[config.mk]
export PLATFORM = asap7
export DESIGN_NAME = sram_row_sequencer
export DESIGN_NICKNAME = d
export VERILOG_FILES = /design/src/rtl/sram_row_sequencer.sv
export SDC_FILE = /design/constraint.sdc
export NUM_CORES = 1
export LEC_CHECK = 0
export BUFFER_PORTS_ARGS = -buffer_cell BUFx2_ASAP7_75t_R
export CORE_UTILIZATION = 54
export CORNER = WC
export DETAILED_ROUTE_END_ITERATION = 16
export GPL_ROUTABILITY_DRIVEN = 0
export PLACE_DENSITY = 0.81
export SETUP_SLACK_MARGIN = 5.0
export SLEW_MARGIN = 30
export SYNTH_ARGS = -nofsm -noshare
export SYNTH_HDL_FRONTEND = slang
export SYNTH_SLANG_ARGS = --single-unit
[constraint.sdc]
# times in ps, capacitances in fF
create_clock -name clk -period 452 [get_ports clk]
set_clock_uncertainty 5 [all_clocks]
set_input_delay 22.6 -clock clk [delete_from_list [all_inputs] [get_ports clk]]
set_output_delay 22.6 -clock clk [all_outputs]
set_load 3 [all_outputs]
[src/rtl/sram_row_sequencer.sv]
// sram_row_sequencer: runs one SRAM row access at a time through three phases.
// The phases are SETUP (wordline and bitlines settle), PULSE (read/write strobe)
// and HOLD (write latch). Read data is captured from the sensed BL1 bus.
// Optional feature macro: SRAM_ROW_SEQ_BLCHECK_EN. When it is defined, the block
// flags sensed bitline pairs that are not complementary on reads (rsp_err).
//
// state | meaning
// IDLE  | waiting for a request, req_ready=1
// SETUP | wordline/bitlines driven, strobe low
// PULSE | read_pulse or write_pulse high; read data captured on last cycle
// HOLD  | strobe low, wordline/write drive held while cells latch
module sram_row_sequencer #(
  parameter int ADDR_W    = 4,
  parameter int DATA_W    = 8,
  parameter int SETUP_CYC = 1,
  parameter int PULSE_CYC = 2,
  parameter int HOLD_CYC  = 1
) (
  input  logic                 clk,
  input  logic                 rst_n,
  input  logic                 req_valid,
  output logic                 req_ready,
  input  logic                 req_we,
  input  logic [ADDR_W-1:0]    req_addr,
  input  logic [DATA_W-1:0]    req_wdata,
  output logic                 rsp_valid,
  output logic [DATA_W-1:0]    rsp_rdata,
  output logic                 rsp_err,
  output logic [2**ADDR_W-1:0] wl,
  output logic [DATA_W-1:0]    bl1_drv,
  output logic [DATA_W-1:0]    bl2_drv,
  output logic                 bl_oe,
  output logic                 read_pulse,
  output logic                 write_pulse,
  input  logic [DATA_W-1:0]    bl1_sense,
  input  logic [DATA_W-1:0]    bl2_sense
);

  localparam int ROWS = 2**ADDR_W;
  localparam int CNT_W = 8;
  localparam logic [CNT_W-1:0] CNT_ONE = CNT_W'(1);

  typedef enum logic [1:0] {IDLE, SETUP, PULSE, HOLD} state_t;

  state_t            state_q, state_d;
  logic [CNT_W-1:0]  cnt_q, cnt_d;
  logic              we_q;
  logic [ADDR_W-1:0] addr_q;
  logic [DATA_W-1:0] wdata_q;
  logic              accept, capture, done;

  // Accept only from IDLE (where req_ready is high); requests are never queued.
  assign accept = (state_q == IDLE) && req_valid;

  // Next-state logic: each phase loads its length and counts down to 1.
  always_comb begin
    state_d = state_q;
    cnt_d   = cnt_q;
    capture = 1'b0;
    done    = 1'b0;
    case (state_q)
      IDLE: begin
        if (req_valid) begin
          state_d = SETUP;
          cnt_d   = CNT_W'(SETUP_CYC);
        end
      end
      SETUP: begin
        if (cnt_q == CNT_ONE) begin
          state_d = PULSE;
          cnt_d   = CNT_W'(PULSE_CYC);
        end else begin
          cnt_d = cnt_q - CNT_ONE;
        end
      end
      PULSE: begin
        if (cnt_q == CNT_ONE) begin
          state_d = HOLD;
          cnt_d   = CNT_W'(HOLD_CYC);
          capture = !we_q;
        end else begin
          cnt_d = cnt_q - CNT_ONE;
        end
      end
      HOLD: begin
        if (cnt_q == CNT_ONE) begin
          state_d = IDLE;
          cnt_d   = '0;
          done    = 1'b1;
        end else begin
          cnt_d = cnt_q - CNT_ONE;
        end
      end
      default: begin
        state_d = IDLE;
        cnt_d   = '0;
      end
    endcase
  end

  // Array-pin values for the coming cycle. On the accept edge, the request
  // fields are used directly so the wordline rises in the first SETUP cycle.
  logic              we_sel, active;
  logic [ADDR_W-1:0] addr_sel;
  logic [DATA_W-1:0] wdata_sel;
  logic [ROWS-1:0]   wl_d;

  // Next values for the registered array outputs.
  always_comb begin
    we_sel    = accept ? req_we    : we_q;
    addr_sel  = accept ? req_addr  : addr_q;
    wdata_sel = accept ? req_wdata : wdata_q;
    active    = (state_d != IDLE);
    wl_d      = '0;
    if (active) wl_d[addr_sel] = 1'b1;
  end

  // State, request latch and registered outputs; reset aborts any access at once.
  always_ff @(posedge clk) begin
    if (!rst_n) begin
      state_q     <= IDLE;
      cnt_q       <= '0;
      we_q        <= 1'b0;
      addr_q      <= '0;
      wdata_q     <= '0;
      req_ready   <= 1'b1;
      rsp_valid   <= 1'b0;
      rsp_rdata   <= '0;
      wl          <= '0;
      bl1_drv     <= '0;
      bl2_drv     <= '0;
      bl_oe       <= 1'b0;
      read_pulse  <= 1'b0;
      write_pulse <= 1'b0;
    end else begin
      state_q     <= state_d;
      cnt_q       <= cnt_d;
      if (accept) begin
        we_q    <= req_we;
        addr_q  <= req_addr;
        wdata_q <= req_wdata;
      end
      req_ready   <= (state_d == IDLE);
      rsp_valid   <= done;
      wl          <= wl_d;
      bl_oe       <= active && we_sel;
      bl1_drv     <= (active && we_sel) ? wdata_sel  : '0;
      bl2_drv     <= (active && we_sel) ? ~wdata_sel : '0;
      read_pulse  <= (state_d == PULSE) && !we_sel;
      write_pulse <= (state_d == PULSE) && we_sel;
      // Per-bit test so that unknown sensed bits land as 0.
      if (capture) begin
        for (int i = 0; i < DATA_W; i++) begin
          if (bl1_sense[i]) rsp_rdata[i] <= 1'b1;
          else              rsp_rdata[i] <= 1'b0;
        end
      end
    end
  end

`ifdef SRAM_ROW_SEQ_BLCHECK_EN
  // Flag any bitline pair that sensed equal on a read; cleared by the next accept.
  always_ff @(posedge clk) begin
    if (!rst_n)       rsp_err <= 1'b0;
    else if (accept)  rsp_err <= 1'b0;
    else if (capture) rsp_err <= |(bl1_sense ~^ bl2_sense);
  end
`else
  logic unused_bl2;
  assign unused_bl2 = ^bl2_sense;
  assign rsp_err    = 1'b0;
`endif

endmodule
# Yosys cells after proc, flatten, opt, wreduce, memory -nomap -nowiden
# Cells that the tools add are included.
# totals
reg_bits,68
input_bits,32
output_inout_bits,46
word_cells,63
# op_classes
n_addsub,1
magnitude_cmp,2
eq_ne,6
muxes,26
n_bitwise,1
reduce_logical,13
# ops
op,n
8-bit two-way mux,5
8-bit one-hot mux with 4 select lines,1
1-bit two-way mux,13
"8-bit by 1-bit equality test with 1-bit output, second input constant",1
2-bit two-way mux,4
8-bit NOT,1
2-bit one-hot mux with 4 select lines,1
"8-bit by 1-bit subtractor with 8-bit output, second input constant",1
"2-bit equality test, second input constant",3
2-bit AND reduction,3
1-bit logical AND,5
"4-bit by 5-bit less-than comparator with 1-bit output, second input constant",1
1-bit demux with 4-bit select,1
"4-bit by 1-bit greater-or-equal comparator with 1-bit output, second input constant",1
2-bit logical NOT,2
4-bit two-way mux,1
"2-bit by 1-bit equality test with 1-bit output, second input constant",1
1-bit logical NOT,2
"2-bit inequality test, second input constant",1
2-bit nonzero test,1

# Longest topological paths before layout
# depth
depth_word,7
depth_mapped,7
mapped_depth_nobuf,4

# Worst setup path before layout
# No wires, ideal clock.
# synth_path
path_kind,register -> register
startpoint,reg cnt_q[1]
endpoint,reg rsp_rdata[0]
setup_time_ps,27.6
t_arrival_ps,348.7
t_required_ps,419.4
slack_ps,70.7
stages_incl_launch_ff,7
path_buffers,2
synth_period_minus_slack_ps,381.3
cell_sequence,DFFHQNx1 -> AND4x1 -> AND4x1 -> BUFx3 -> AO21x1 -> OA211x2 -> BUFx2
# synth_via
elab_chain_len,3
# synth_rtl
element,line,text
start: declaration,46,"logic [CNT_W-1:0] cnt_q, cnt_d;"
start signal: assignment,137,cnt_q <= cnt_d;
8-bit by 1-bit equality test with 1-bit output,77,if (cnt_q == CNT_ONE) begin
1-bit two-way mux,77,
1-bit two-way mux,61,case (state_q)
end signal: assignment,128,rsp_rdata <= '0;
end signal: indexed assignment,154,if (bl1_sense[i]) rsp_rdata[i] <= 1'b1;
end signal: indexed assignment,155,else rsp_rdata[i] <= 1'b0;
end: declaration,27,"output logic [DATA_W-1:0] rsp_rdata,"
# Every way passes these cells.
# A chain may end at the register's enable or synchronous reset.

# Final worst setup path
# layout_path
startpoint,reg state_q[1]
endpoint,reg bl1_drv[2]
# layout_via
elab_chain_len,5
elab_cells_between_ends,15
cone_classes,eq/ne: 3; mux: 7; reduce/logical: 5
# layout_rtl
element,line,text
start: declaration,45,"state_t state_q, state_d;"
start signal: assignment,136,state_q <= state_d;
"2-bit equality test, or another cell as far along",61,
2-bit one-hot mux with 4 select lines or 1-bit logical AND (tied branches),"61, 53",
2-bit nonzero test or 1-bit two-way mux (tied branches),-,
1-bit logical AND,147,bl1_drv <= (active && we_sel) ? wdata_sel : '0;
2-bit AND reduction (no source line),-,
end signal: assignment,147,
end: declaration,30,"output logic [DATA_W-1:0] bl1_drv,"
# Parallel ways exist; a longest one is shown, timed or not.

==> metrics <==
Worst-path clk slew=~64 ps; Mean Syn Cell Area=0.129 µm²; PwrDens=6800 mW/mm²; logic gate share of total power=0.259; drt pass-1 iters=4; DRT Wirelength=between 700 and 800 µm; Synth top cells by count=DFFHQNx1, INVx1, NOR2x1, AND2x2, AO21x1; Rows=32; Cell Int Power=~240 µW; Die Footprint=118 µm²; Sw Ratio=0.312; RSZ-0062 raised after global routing=false; CTS root buffer=BUFx2; Layout area overhead=22.7%; post-CTS setup buffer count=0; Via Count=2946; Syn. warnings=1; Worst Tran Pin Value=around 140 ps; PortBufs=68; status=finished clean; Clk pwr share=0.282; Die W=between 10 and 15 µm; ys async rst share=0; syn_nets=approximately 360; Max Cap Viol=0; max_slew headroom=0.561; layout cell share with drive strength beyond 1=0.450; Seq/Total Area, Yosys=0.468; Clock Latency Late Sink=about 98 ps; largest net degree at the start of global routing=22; Post-layout nets=460; CP max FO=11; Synth area leader=DFFHQNx1; sum of negative setup slack=0 ps; fin area=52.0 µm²; CTS max path bufs=2; Synth Cell Area=42.4 µm²; Core Area=~76 µm²; Setup-failing EPs final=0; max-slew violation count=0; DRC violations left=0; worst min path class=in2reg; Synth Instances=329; f_max=~2.3 GHz; nature of the critical path startpoint=flop; post-synth top area share=0.468; Die Ht=between 10 and 15 µm; ANT nets after route=0; num ports=between 70 and 80; final hold vios=0; worst hold slack=a little under 4 ps; detailed placer's ending HPWL=~510 µm; CTS tree=built; ys flop type=DFFHQNx1; Flop pwr share=0.458; 1st-iter DRT viols=67; Starting Density=0.558; switching power=~110 µW; cell leakage power=approximately 0.67 µW; first-pass GRT wire length=approximately 1200 µm; CTS H-tree depth=3; clock sinks=just under 70; WP data required=roughly 520 ps; vias per std cell=a little under 6; VDD IR max=between 2000 and 2500 µV; distinct cell type count after synthesis=32; Inserted Diodes=0; number of global-route vias before repair=2860; GR Util All Layers=0.0776; GRT overflow=0; ranking of synthesized cells by area=DFFHQNx1, NOR2x1, INVx1; Crit Path Class=reg2reg; Num CTS Buffers=9; cell with the most instances after synthesis=DFFHQNx1; CP endpoint kind=flop; Yosys reg bits=68; WL/cell=approximately 1.5 µm; Area after DPL=~47 µm²; Final Cycle Share=0.942; Critical Path AT=a little under 500 ps; power consumption=around 350 µW; fin crit period=426 ps
-- per-layer routing --
metal / vias to the layer above / wire [µm] / part of all wire / track usage
M6: 0 / 0 / 0 / 0
M5: 0 / 46 / 0.063 / 0.0392
M2: 1512 / 268 / 0.37 / 0.148
M1: 1242 / - / - / -
M7: - / 0 / 0 / 0
M3: 141 / 364 / 0.50 / 0.159
M4: 51 / 54 / 0.074 / 0.0328
-- state kept, by name, indices dropped and copies added (netlist names), 2 cells and up --
signal / count
wl: 16
bl1_drv: 8
cnt_q: 8
bl2_drv: 8
wdata_q: 8
rsp_rdata: 8
addr_q: 4
state_q: 2
-- cells in the final DEF (no fill, tap or decap), types with 2 or more instances in the layout --
cell,Yosys,routed
INVx1,58,58
AND2x2,21,21
AND4x1,9,9
DFFHQNx1,68,68
NOR2x1,30,30
AND5x1,4,4
OA211x2,13,13
AND3x1,16,16
NOR2x2,9,9
AOI21x1,3,3
INVx6,0,2
OR2x2,3,3
BUFx2,18,126
OA21x2,4,4
NAND2x1,13,13
AND4x2,4,4
BUFx3,7,2
AO21x1,21,21
OR3x1,2,2
AO221x1,3,3
INVx3,0,2
OR4x1,5,5
OAI21x1,3,3
-- worst max-delay path, stage by stage, from the launching register on --
cell	delay, ps
DFFHQNx1	139
NAND2x1	63
NOR2x1	32
BUFx2	48
NOR2x1	58
AND3x1	55
-- power groups by stage --
stage / clock network (µW) / registers, µW / logic [µW]
finish: 99.8 / 162 / 91.6
global route: 105 / 163 / 95.8
CTS: 100 / 162 / 91.1
detailed placement: 0 / 168 / 86.8
global placement: 0 / 168 / 85.6
floorplan: 0 / 166 / 78.9
-- final cells by class --
| cell class | instances | area, µm² |
|---|---|---|
| Clock inverter | 5 | 0.481 |
| Multi-Input combinational cell | 170 | 17.2 |
| Tie cell | 1 | 0.0437 |
| Timing Repair Buffer | 119 | 8.70 |
| Tap cell | 64 | 1.87 |
| Sequential cell | 68 | 19.8 |
| Clock buffer | 11 | 1.30 |
| Inverter | 59 | 2.60 |
| Fill cell | 401 | 24.0 |
-- metrics by stage --
step,cells,worst slack [ps],utilization
global placement,443,39.6,0.624
finish,497,26.3,0.684
CTS,494,27.0,0.681
detailed placement,443,37.9,0.624
floorplan,329,70.7,-
global route,497,8.46,0.684
-- worst paths after layout --
path	startpoint	cells past startpoint	slack [ps]	end
worst min register to register	wdata_q[5]$_SDFF_PN0_	3	102	bl2_drv[5]$_SDFF_PN0_
worst max-delay path	state_q[1]$_SDFF_PN0_	5	26	bl1_drv[2]$_SDFF_PN0_
worst min-delay path	req_wdata[5]	5	4	bl2_drv[5]$_SDFF_PN0_
worst max register to register	state_q[1]$_SDFF_PN0_	5	26	bl1_drv[2]$_SDFF_PN0_
-- cells by family (layout without fill, tap and decap cells) --
| family | count (synthesis) | after routing | share of synthesized area |
|---|---|---|---|
| and+or+nand+nor | 118 | 118 | 0.269 |
| DFF | 68 | 68 | 0.468 |
| xor gates and xnor gates | 1 | 1 | 0.00378 |
| AOI/OAI and AO/OA | 51 | 51 | 0.133 |
| buffers and inverters | 90 | 194 | 0.126 |
| other | 1 | 1 | 0.00103 |
-- timing repair --
action                                 4_1_cts  5_1_grt
endpoints found under the hold margin       42        3
gates resized for setup                      0        0
hold buffers                                35        3
(Power assumes the default switching activity.)
